--- config.mk ---
export PLATFORM = asap7
export DESIGN_NAME = irq_ctl
export DESIGN_NICKNAME = d
export VERILOG_FILES = /design/src/rtl/irq_ctl.sv
export SDC_FILE = /design/constraint.sdc
export NUM_CORES = 1
export LEC_CHECK = 0
export ABC_AREA = 0
export BUFFER_PORTS_ARGS = -buffer_cell BUFx2_ASAP7_75t_R
export CELL_PAD_IN_SITES_DETAIL_PLACEMENT = 0
export CELL_PAD_IN_SITES_GLOBAL_PLACEMENT = 2
export CORE_ASPECT_RATIO = 1.5
export CORE_UTILIZATION = 33
export CORNER = TC
export CTS_CLUSTER_DIAMETER = 8
export CTS_CLUSTER_SIZE = 30
export DETAILED_ROUTE_END_ITERATION = 8
export PLACE_DENSITY_LB_ADDON = 0.2
export SLEW_MARGIN = 30
export SYNTH_ARGS = -nofsm -noshare
export SYNTH_HDL_FRONTEND = slang
export SYNTH_SLANG_ARGS = --single-unit
--- constraint.sdc ---
# times in ps, capacitances in fF
create_clock -name clk -period 180 [get_ports clk]
set_input_delay 36 -clock clk [delete_from_list [all_inputs] [get_ports clk]]
set_output_delay 36 -clock clk [all_outputs]
set_load 2 [all_outputs]
--- src/rtl/irq_ctl.sv ---
// Maskable interrupt controller with level/edge latching and a 4-register window.
// Define IRQ_CTL_NMI_EN to build the edge-triggered NMI path with vector-fetch acknowledge.
module irq_ctl #(
  parameter int NSRC = 8
) (
  input  logic            clk,
  input  logic            RST,
  input  logic [NSRC-1:0] src,
  input  logic            nmi_src,
  input  logic [15:0]     AB,
  input  logic            WE,
  input  logic            cs,
  input  logic [1:0]      addr,
  input  logic            we,
  input  logic [7:0]      wdata,
  output logic [7:0]      rdata,
  output logic            IRQ,
  output logic            NMI
);

  logic [NSRC-1:0] s1, s2, s3;
  logic [NSRC-1:0] pend, mask, edg;
  logic [NSRC-1:0] rise, clr, pm, pend_n;
  logic [7:0]      vec;
  logic            wr;

  assign wr   = cs & we;
  assign rise = s2 & ~s3;
  assign clr  = (wr && addr == 2'd0) ? wdata[NSRC-1:0] : '0;
  assign pm   = pend & mask;

  // Level bits track the line; edge bits latch, and a new event beats a W1C
  assign pend_n = (~edg & s2) | (edg & (rise | (pend & ~clr)));

  always_comb begin
    vec = 8'h80;
    for (int i = NSRC - 1; i >= 0; i--) begin
      if (pm[i]) vec = {5'd0, 3'(i)};
    end
  end

  function automatic logic [7:0] ext(input logic [NSRC-1:0] v);
    logic [7:0] r;
    r = '0;
    r[NSRC-1:0] = v;
    return r;
  endfunction

  always_ff @(posedge clk) begin
    if (RST) begin
      s1    <= '0;
      s2    <= '0;
      s3    <= '0;
      pend  <= '0;
      mask  <= '0;
      edg   <= '0;
      rdata <= 8'h00;
      IRQ   <= 1'b0;
    end else begin
      s1   <= src;
      s2   <= s1;
      s3   <= s2;
      pend <= pend_n;
      IRQ  <= |pm;
      if (wr && addr == 2'd1) mask <= wdata[NSRC-1:0];
      if (wr && addr == 2'd2) edg  <= wdata[NSRC-1:0];
      if (cs && !we) begin
        unique case (addr)
          2'd0: rdata <= ext(pend);
          2'd1: rdata <= ext(mask);
          2'd2: rdata <= ext(edg);
          2'd3: rdata <= vec;
        endcase
      end
    end
  end

`ifdef IRQ_CTL_NMI_EN
  logic n1, n2, n3, nmi_pend, ack;

  assign ack = (AB == 16'hFFFA) && !WE;
  assign NMI = nmi_pend;

  always_ff @(posedge clk) begin
    if (RST) begin
      n1       <= 1'b0;
      n2       <= 1'b0;
      n3       <= 1'b0;
      nmi_pend <= 1'b0;
    end else begin
      n1 <= nmi_src;
      n2 <= n1;
      n3 <= n2;
      if (n2 && !n3)  nmi_pend <= 1'b1;
      else if (ack)   nmi_pend <= 1'b0;
    end
  end
`else
  logic unused_nmi;

  assign unused_nmi = ^{nmi_src, AB, WE};
  assign NMI = 1'b0;
`endif

endmodule

==> results.py, run 1 <==
metrics = {
    "clock_network": {
        "cts_tree": "done",
        "cts-root-to-sink-buffers": 2,
        "cts_made_buffers": 9,
        "clock_sink_count": 57,
        "cts_max_level": 3,
        "clock_tree.root_cell": "BUFx4_ASAP7_75t_R",
        "clkLatencyLatePin_ps": 61,
        "path_clk_slew_ps": 20,
    },
    "floorplanning": {
        "die_footprint_um2": 153,
        "floorplan.initialDensity_pct": 33.8,
        "floorplan.io_pins": 50,
        "fp.dieW_um": 10.4,
        "core_footprint_um2": 104,
        "die-height_um": 14.6,
        "num_rows": 46,
    },
    "routing": {
        "route.detailed.wl_per_inst_um": 1.52,
        "avgViaCountPerCell": 5.61,
        "route.final.wire_length_um": 661,
        "drtIter0Drc": 44,
        "drc_errors": 0,
        "antenna_violating_nets_post_route": 0,
        "routed-via-count": 2440,
        "drt_first_pass_iters": 4,
    },
    "power": {
        "seq_power_share_pct": 50.2,
        "p_int_uw": 609,
        "pwr-share-comb_pct": 12.7,
        "net-switching-power_uw": 186,
        "p_total_uw": 796,
        "max-vdd-ir-drop_mv": 3.85,
        "power_leakage_uw": 0.0428,
        "share_clk_of_total_power_pct": 37.1,
        "power.switching_fraction_pct": 23.4,
        "p_per_area_nw_per_um2": 17200,
    },
    "layout": {
        "drive_above_1_share_pct": 46.6,
        "diodes": 0,
        "post_layout_instance_count_excluding_filler_cells": 435,
        "flow.area_growth_from_synthesis_pct": 31.6,
        "finalNetCount": 379,
        "design_area_um2": 46.3,
    },
    "sta": {
        "worst_slew_pin_slew_ps": 48.6,
        "finalHoldViolations": 0,
        "fin_ws_ps": -2.14,
        "final.hold.worst_slack_ps": 3.35,
        "timing.slew.headroom_pct": 84.8,
        "rsz0062_at_grt": "true",
        "skew_ps": 3.73,
        "layout_worst_path_cycle_share_pct": 101,
        "min_period_ps": 182,
        "drv_slew": 0,
        "max_freq_ghz": 5.49,
        "setup_viol": 8,
    },
    "place": {
        "routabilityCongestion": 0.544,
        "dp_cells": 394,
        "placement.io_buffers": 30,
        "place.detailed.hpwl_um": 495,
        "place_area_um2": 42.3,
    },
    "grt": {
        "grtUsageTotal_pct": 5.71,
        "grt_start_max_net_pins": 17,
        "first_global_vias": 2392,
        "grt.overflow.total": 0,
        "grt_first_pass_wirelength_um": 1080,
    },
    "setup_path": {
        "r2r_start": "mask[2]",
        "required_arrival_time_at_the_worst_endpoint_ps": 144,
        "worst-path-max-fanout": 2,
        "worstSetupStartpointType": "flop",
        "cp-startpoint": "rdata[6]",
        "crit_reg_reg_endpoint": "rdata[2]",
        "worst_setup_path_end_kind": "output port",
        "timing_worst_setup_path_type": "flop to output port",
        "worst-r2r-cell-count": 4,
        "arrival_ps": 146,
        "setup.reg_to_reg.worst_slack_ps": 2,
        "end_point_of_the_critical_path": "rdata[6]",
    },
    "synth": {
        "syn-mean-instance-area_um2": 0.142,
        "postSynth.topFlopCell": "DFFHQNx1_ASAP7_75t_R",
        "netlist_area_um2": 35.2,
        "ys_seq_area_share_pct": 47.2,
        "synth_top_area_cell": "DFFHQNx1_ASAP7_75t_R",
        "synth_warnings": 1,
        "yosysUniqueCellTypes": 28,
        "synth.top_cell.area_share_pct": 47.2,
        "synth.net_count": 287,
        "synth-async-reset-ratio_pct": 0,
        "netlist_top_cells_area": "DFFHQNx1_ASAP7_75t_R 47%, NAND2x1_ASAP7_75t_R 7.5%, OA211x2_ASAP7_75t_R 7.3%",
        "yosys_register_bits": 57,
        "syn-instance-count": 247,
    },
    "status": {
        "status": "complete, but fails checks",
        "violations": "negative setup slack",
    },
    "run": {
        "count_of_maximum_capacitance_violations": 0,
    },
    "worst_hold_path": {
        "hold_path.class": "primary input to flop",
        "hp-start": "wdata[6]",
    },
}
sequential cells by signal, summed over array words and instances, names as in the netlist:
register  flops
edg           8
s1            8
s2            8
s3            8
pend          8
rdata         8
IRQ           1
mask          8
cell usage after synthesis, types with 5 or more instances:
| cell | instances |
|---|---|
| OA211x2_ASAP7_75t_R | 22 |
| DFFHQNx1_ASAP7_75t_R | 57 |
| INVx1_ASAP7_75t_R | 12 |
| BUFx2_ASAP7_75t_R | 6 |
| NAND2x1_ASAP7_75t_R | 30 |
| OR3x1_ASAP7_75t_R | 20 |
| AO21x1_ASAP7_75t_R | 14 |
| OAI21x1_ASAP7_75t_R | 10 |
| AOI211x1_ASAP7_75t_R | 5 |
| OA22x2_ASAP7_75t_R | 5 |
| AND2x2_ASAP7_75t_R | 15 |
| NOR2x1_ASAP7_75t_R | 21 |
routing by layer:
layer / global-route usage (%) / up-vias / routed length, um
M1: - / 1037 / -
M2: 11.2 / 1322 / 270
M3: 11.6 / 60 / 331
M4: 2.58 / 21 / 35
M5: 2.51 / 0 / 24
M6: 0 / 0 / 0
M7: 0 / - / 0
cells by family (layout without fill, tap and decap cells):
kind of cell           count (synthesis)  after routing  synth area share (%)
buffers and inverters                 28            124                  6.13
other                                  1              1                 0.124
DFF                                   57             57                  47.2
AOI/OAI and AO/OA                     64             64                  22.2
and+or+nand+nor                       97             97                  24.3
metrics by stage:
| stage | worst slack [ps] | utilization (%) | TNS, ps |
|---|---|---|---|
| after floorplan | -2.14 | - | -4.14 |
| after global placement | -18.7 | 40.7 | -327 |
| after detailed placement | -17.3 | 40.7 | -309 |
| after CTS | -6.43 | 43.9 | -37.4 |
| after global routing | -10.8 | 44.5 | -86.3 |
| final | -2.14 | 44.5 | -11.1 |
critical path: stages (launching register included):
cell and delay (ps):
DFFHQNx1_ASAP7_75t_R 55, INVx1_ASAP7_75t_R 12, BUFx3_ASAP7_75t_R 19
layout by cell type, fill, tap and decap left out, drive strengths merged:
| cell type | instances |
|---|---|
| BUF | 109 |
| TIELO | 1 |
| AND4 | 4 |
| OA21 | 1 |
| AOI22 | 1 |
| NOR2 | 21 |
| OA222 | 1 |
| AO21 | 14 |
| OA22 | 5 |
| AOI221 | 2 |
| OAI22 | 2 |
| OA211 | 22 |
| AND3 | 4 |
| DFFHQN | 57 |
| AO32 | 1 |
| AND2 | 15 |
| INV | 15 |
| OR3 | 20 |
| AOI211 | 5 |
| OAI21 | 10 |
| NAND2 | 30 |
| OR2 | 3 |
layout make-up:
cell class                 count  area [um2]
inverter                      14       0.671
tie                            1      0.0437
clock inverter                 1      0.0729
tap                           92        2.68
timing repair buffer          95        8.22
clock buffer                  14        1.63
fill                         549        57.6
multi-input combinational    161        16.4
sequential                    57        16.6
how the worst min path moves through the flow:
stage | to | cells past startpoint
after global routing | pend[3] | 3
after global placement | s2[6] | 1
final | pend[6] | 3
after CTS | pend[2] | 3
after floorplan | s1[0] | 1
after detailed placement | s2[1] | 1
power by group through the flow:
stage / logic, uW / clock network (uW) / registers, uW
floorplan: 55.2 / 0 / 415
global placement: 88.7 / 0 / 415
detailed placement: 88.9 / 0 / 415
CTS: 98.7 / 302 / 400
global route: 106 / 316 / 400
finish: 101 / 295 / 400
timing repair:
action                                 4_1_cts  5_1_grt
resized for setup                            8        1
setup endpoints to repair                   10       12
hold buffers                                 8        1
cloned                                       0        0
pin swaps                                    4        5
endpoints found under the hold margin        8        1
setup buffers                               10        7
(Power assumes the default switching activity.)
==> run 2: changes to the inputs <==
Settings changed: CORE_UTILIZATION 33 to 35, REMOVE_ABC_BUFFERS from default to 1.
Clock period 180 ps to 210 ps, I/O delays scaled along.
==> results.py, run 2 (synthesis gave the netlist of run 1 again) <==
metrics = {
    "status": {
        "status": "finished clean",
    },
    "floorplanning": {
        "fp.dieW_um": 10.2,
        "die_footprint_um2": 145,
        "floorplan.io_pins": 50,
        "die-height_um": 14.3,
        "core_footprint_um2": 99.1,
        "num_rows": 45,
        "floorplan.initialDensity_pct": 35.5,
    },
    "sta": {
        "max_freq_ghz": 5.17,
        "finalHoldViolations": 0,
        "layout_worst_path_cycle_share_pct": 92.2,
        "min_period_ps": 194,
        "setup_viol": 0,
        "drv_slew": 0,
        "rsz0062_at_grt": "false",
        "timing.slew.headroom_pct": 73.3,
        "worst_slew_pin_slew_ps": 85.4,
        "skew_ps": 3.64,
    },
    "clock_network": {
        "cts_tree": "done",
        "clock_tree.root_cell": "BUFx4_ASAP7_75t_R",
        "cts_made_buffers": 9,
        "clkLatencyLatePin_ps": 61,
        "cts-hold-fix-buffers": 8,
        "path_clk_slew_ps": 20,
        "post_cts.resized_instances": 0,
        "clock_sink_count": 57,
        "cts-root-to-sink-buffers": 2,
        "post_cts.repair.setup_buffers": 0,
        "cts_max_level": 3,
    },
    "setup_path": {
        "required_arrival_time_at_the_worst_endpoint_ps": 168,
        "worst_setup_path_end_kind": "output port",
        "arrival_ps": 152,
        "crit_reg_reg_endpoint": "rdata[5]",
        "critical_path.top_delay_family": "flip-flops",
        "setup.reg_to_reg.worst_slack_ps": 26,
        "cp-startpoint": "rdata[0]",
        "worst-path-max-fanout": 2,
        "path_cells": "INVx1 > BUFx2",
        "worstSetupStartpointType": "flop",
        "worst-r2r-cell-count": 4,
        "end_point_of_the_critical_path": "rdata[0]",
        "crit_buf_inv": 2,
        "path_depth": 2,
        "r2r_start": "mask[5]",
        "timing.critical_path.slowest_cell_delay_ps": 57,
        "critical-path-slowest-cell": "DFFHQNx1_ASAP7_75t_R",
        "timing_worst_setup_path_type": "flop to output port",
    },
    "layout": {
        "layout.cells.most_common_list": "57 x DFFHQNx1_ASAP7_75t_R, 38 x BUFx2_ASAP7_75t_R, 30 x NAND2x1_ASAP7_75t_R",
        "design_area_um2": 42.3,
        "layout.cells.most_common": "DFFHQNx1_ASAP7_75t_R",
        "drive_above_1_share_pct": 39.0,
        "finalNetCount": 337,
        "diodes": 0,
        "flow.area_growth_from_synthesis_pct": 20.1,
        "post_layout_instance_count_excluding_filler_cells": 390,
    },
    "routing": {
        "antenna_violating_nets_post_route": 0,
        "drc_errors": 0,
        "avgViaCountPerCell": 5.72,
        "routed-via-count": 2231,
        "wl_m4_um": 36,
        "m2_length_um": 248,
        "drt_first_pass_iters": 3,
        "route.final.wire_length_um": 620,
        "route.detailed.wl_per_inst_um": 1.59,
        "wl_m3_um": 312,
        "drtIter0Drc": 33,
    },
    "worst_hold_path": {
        "hold_path.class": "primary input to flop",
    },
    "place": {
        "routabilityCongestion": 0.531,
        "place_area_um2": 40.2,
        "place.detailed.hpwl_um": 460,
        "placement.io_buffers": 30,
        "dp_cells": 368,
    },
    "power": {
        "share_clk_of_total_power_pct": 36.1,
        "pwr-share-comb_pct": 10.6,
        "p_per_area_nw_per_um2": 15300,
        "p_int_uw": 487,
        "max-vdd-ir-drop_mv": 2.94,
        "net-switching-power_uw": 159,
        "p_total_uw": 646,
        "power.switching_fraction_pct": 24.6,
        "power_leakage_uw": 0.0353,
        "seq_power_share_pct": 53.3,
    },
    "grt": {
        "grt_first_pass_wirelength_um": 1020,
        "grt_start_max_net_pins": 26,
        "first_global_vias": 2227,
        "grtUsageTotal_pct": 5.67,
        "grt.overflow.total": 0,
    },
    "run": {
        "count_of_maximum_capacitance_violations": 0,
    },
}
==> run 2: changes by cell type in the layout (fill, tap and decap cells not counted) <==
cell	delta
BUFx2_ASAP7_75t_R	+7
BUFx3_ASAP7_75t_R	-50
INVx3_ASAP7_75t_R	+1
BUFx10_ASAP7_75t_R	-1
==> run 2: how the worst min path moves through the flow <==
stage / start / to / cells past startpoint
floorplan: RST / s2[0] / 1
global placement: s1[5] / s2[5] / 1
detailed placement: s1[1] / s2[1] / 1
CTS: wdata[4] / pend[4] / 3
global route: wdata[4] / pend[4] / 3
finish: wdata[4] / pend[4] / 3
==> run 2: routing by layer <==
layer / part of all wire, % / global-route usage [%] / up-vias
M7: 0 / 0 / -
M2: 40 / 11.5 / 1183
M1: - / - / 952
M3: 50 / 11.2 / 75
M5: 3.5 / 2.46 / 0
M6: 0 / 0 / 0
M4: 5.8 / 2.53 / 21
==> run 2: power groups by stage <==
stage               clock, uW  sequential (uW)  combinational, uW
detailed placement          0              356               67.0
global placement            0              356               66.6
global route              247              345               72.9
finish                    233              344               68.7
CTS                       237              344               69.6
floorplan                   0              355               36.9
==> run 2: area by class of cell <==
| class | instances | area (um2) |
|---|---|---|
| Fill cell | 511 | 56.8 |
| Clock inverter | 2 | 0.146 |
| Multi-Input combinational cell | 161 | 16.4 |
| Sequential cell | 57 | 16.6 |
| Tie cell | 1 | 0.0437 |
| Inverter | 14 | 0.671 |
| Tap cell | 90 | 2.62 |
| Clock buffer | 12 | 1.36 |
| Timing Repair Buffer | 53 | 4.43 |
==> run 2: stage by stage <==
stage               setup slack, ps  util (%)  hold slack (ps)  TNS (ps)
floorplan                      18.6         -             37.5         0
global placement              0.390      40.5             48.9         0
detailed placement           -0.548      40.5             49.3     -1.25
CTS                            13.6      42.6             7.90         0
global route                   8.94      42.6             6.12         0
finish                         16.4      42.6             8.72         0
==> run 2: worst min-delay path, delay by kind of cell <==
kind	cells	cell delay, ps
buffers and inverters	1	16
and+or+nand+nor	1	8
AOI/OAI and AO/OA	1	18
==> run 3: changes to the inputs <==
Settings changed: RECOVER_POWER from default to 50.
==> results.py, run 3 (synthesis gave the netlist of run 1 again) <==
metrics = {
    "routing": {
        "route.detailed.wl_per_inst_um": 1.59,
        "drc_errors": 0,
        "drt_first_pass_iters": 3,
        "antenna_violating_nets_post_route": 0,
        "routed-via-count": 2229,
        "route.final.wire_length_um": 620,
        "drtIter0Drc": 33,
        "avgViaCountPerCell": 5.72,
    },
    "place": {
        "placement.io_buffers": 30,
        "routabilityCongestion": 0.531,
        "dp_cells": 368,
        "setup_slack_at_placement_ps": -0.548,
        "place.detailed.hpwl_um": 460,
    },
    "power": {
        "power_leakage_uw": 0.0350,
        "share_clk_of_total_power_pct": 36.1,
        "p_per_area_nw_per_um2": 15300,
        "seq_power_share_pct": 53.3,
        "p_int_uw": 487,
        "power.switching_fraction_pct": 24.6,
        "net-switching-power_uw": 159,
        "pwr-share-comb_pct": 10.6,
        "max-vdd-ir-drop_mv": 2.94,
    },
    "floorplanning": {
        "num_rows": 45,
        "die_footprint_um2": 145,
        "floorplan.io_pins": 50,
        "core_footprint_um2": 99.1,
        "die-height_um": 14.3,
        "floorplan.initialDensity_pct": 35.5,
        "fp.dieW_um": 10.2,
    },
    "layout": {
        "layout.cells.most_common_list": "57 x DFFHQNx1_ASAP7_75t_R, 40 x BUFx2_ASAP7_75t_R, 30 x NAND2x1_ASAP7_75t_R",
        "drive_above_1_share_pct": 38.7,
        "flow.area_growth_from_synthesis_pct": 19.8,
        "finalNetCount": 337,
        "diodes": 0,
        "post_layout_instance_count_excluding_filler_cells": 390,
        "layout.cells.most_common": "DFFHQNx1_ASAP7_75t_R",
    },
    "sta": {
        "finalHoldViolations": 0,
        "drv_slew": 0,
        "skew_ps": 3.64,
        "max_freq_ghz": 5.17,
        "timing.slew.headroom_pct": 73.7,
        "setup-tns-final_ps": 0,
        "worst_slew_pin_slew_ps": 84.3,
        "rsz0062_at_grt": "false",
        "min_period_ps": 194,
        "fin_ws_ps": 16.4,
        "setup_viol": 0,
        "layout_worst_path_cycle_share_pct": 92.2,
    },
    "setup_path": {
        "critical-path-slowest-cell": "DFFHQNx1_ASAP7_75t_R",
        "timing_worst_setup_path_type": "flop to output port",
        "arrival_ps": 152,
        "required_arrival_time_at_the_worst_endpoint_ps": 168,
        "crit_reg_reg_endpoint": "rdata[5]",
        "path_cells": "INVx1 > BUFx2",
        "worst-r2r-cell-count": 4,
        "setup.reg_to_reg.worst_slack_ps": 26,
        "worst_setup_path_end_kind": "output port",
        "r2r_start": "mask[5]",
        "worst-path-max-fanout": 2,
        "timing.critical_path.slowest_cell_delay_ps": 57,
        "worstSetupStartpointType": "flop",
    },
    "grt": {
        "grtUsageTotal_pct": 5.67,
        "grt.overflow.total": 0,
        "grt_first_pass_wirelength_um": 1020,
        "first_global_vias": 2227,
        "grt_start_max_net_pins": 26,
    },
    "clock_network": {
        "cts-root-to-sink-buffers": 2,
        "clkLatencyLatePin_ps": 61,
        "post_cts.repair.setup_buffers": 0,
        "clock_sink_count": 57,
        "post_cts.resized_instances": 0,
        "clock_tree.root_cell": "BUFx4_ASAP7_75t_R",
        "cts_max_level": 3,
        "cts_made_buffers": 9,
        "cts_tree": "done",
        "path_clk_slew_ps": 20,
    },
    "worst_hold_path": {
        "hold_path.class": "primary input to flop",
        "holdPathEnd": "pend[4]",
        "hp-start": "wdata[4]",
        "timing.hold.worst_path_depth": 3,
    },
    "status": {
        "status": "finished clean",
    },
    "run": {
        "count_of_maximum_capacitance_violations": 0,
    },
}
## run 3: worst max-delay path by stage
| stage | start | slack [ps] | depth (start not counted) | endpoint |
|---|---|---|---|---|
| after floorplan | addr[0] | 19 | 4 | mask[0] |
| after global placement | addr[1] | 0.4 | 6 | edg[4] |
| after detailed placement | addr[1] | -0.5 | 6 | edg[4] |
| after CTS | rdata[0] | 14 | 2 | rdata[0] |
| after global routing | rdata[0] | 9 | 2 | rdata[0] |
| final | rdata[0] | 16 | 2 | rdata[0] |
## run 3: routing by layer
metal  GRT usage, %  up-vias  wire, um  part of all wire, %
M1                -      952         -                    -
M2             11.5     1183       248                   40
M3             11.2       73       312                   50
M4             2.53       21        37                  6.0
M5             2.46        0        22                  3.5
M6                0        0         0                    0
M7                0        -         0                    0
## run 3: worst max-delay path, delay by kind of cell (launching register included)
family	cells	cell delay, ps
DFF	1	57
buffers and inverters	2	34
## run 3: cell type report
| type | count | area [um2] |
|---|---|---|
| repair buffers | 53 | 4.34 |
| multi-input cells | 161 | 16.4 |
| clock inverters | 2 | 0.146 |
| inverters | 14 | 0.656 |
| fillers | 513 | 56.9 |
| well taps | 90 | 2.62 |
| flip-flops and latches | 57 | 16.6 |
| clock buffers | 12 | 1.36 |
| tie cells | 1 | 0.0437 |
## run 3: timing repair
action / CTS / global route
endpoints found under the setup margin: 0 / 0
hold buffers: 8 / 0
hold endpoints to repair: 8 / 0
## run 3: stage by stage
| step | hold slack, ps | total power [uW] | area (um2) | utilization (%) |
|---|---|---|---|---|
| 5_1_grt | 6.12 | 664 | 42.2 | 42.5 |
| 4_1_cts | 7.90 | 651 | 42.3 | 42.6 |
| 2_1_floorplan | 37.5 | 392 | 33.7 | - |
| 6_report | 8.72 | 645 | 42.2 | 42.5 |
| 3_5_place_dp | 49.3 | 423 | 40.2 | 40.5 |
| 3_3_place_gp | 48.9 | 423 | 40.2 | 40.5 |
## run 3: power by group through the flow
stage / Sequential [uW] / Combinational (uW) / Clock (uW)
5_1_grt: 345 / 72.5 / 247
2_1_floorplan: 355 / 36.9 / 0
3_5_place_dp: 356 / 67.0 / 0
4_1_cts: 344 / 69.6 / 237
3_3_place_gp: 356 / 66.6 / 0
6_report: 344 / 68.3 / 233
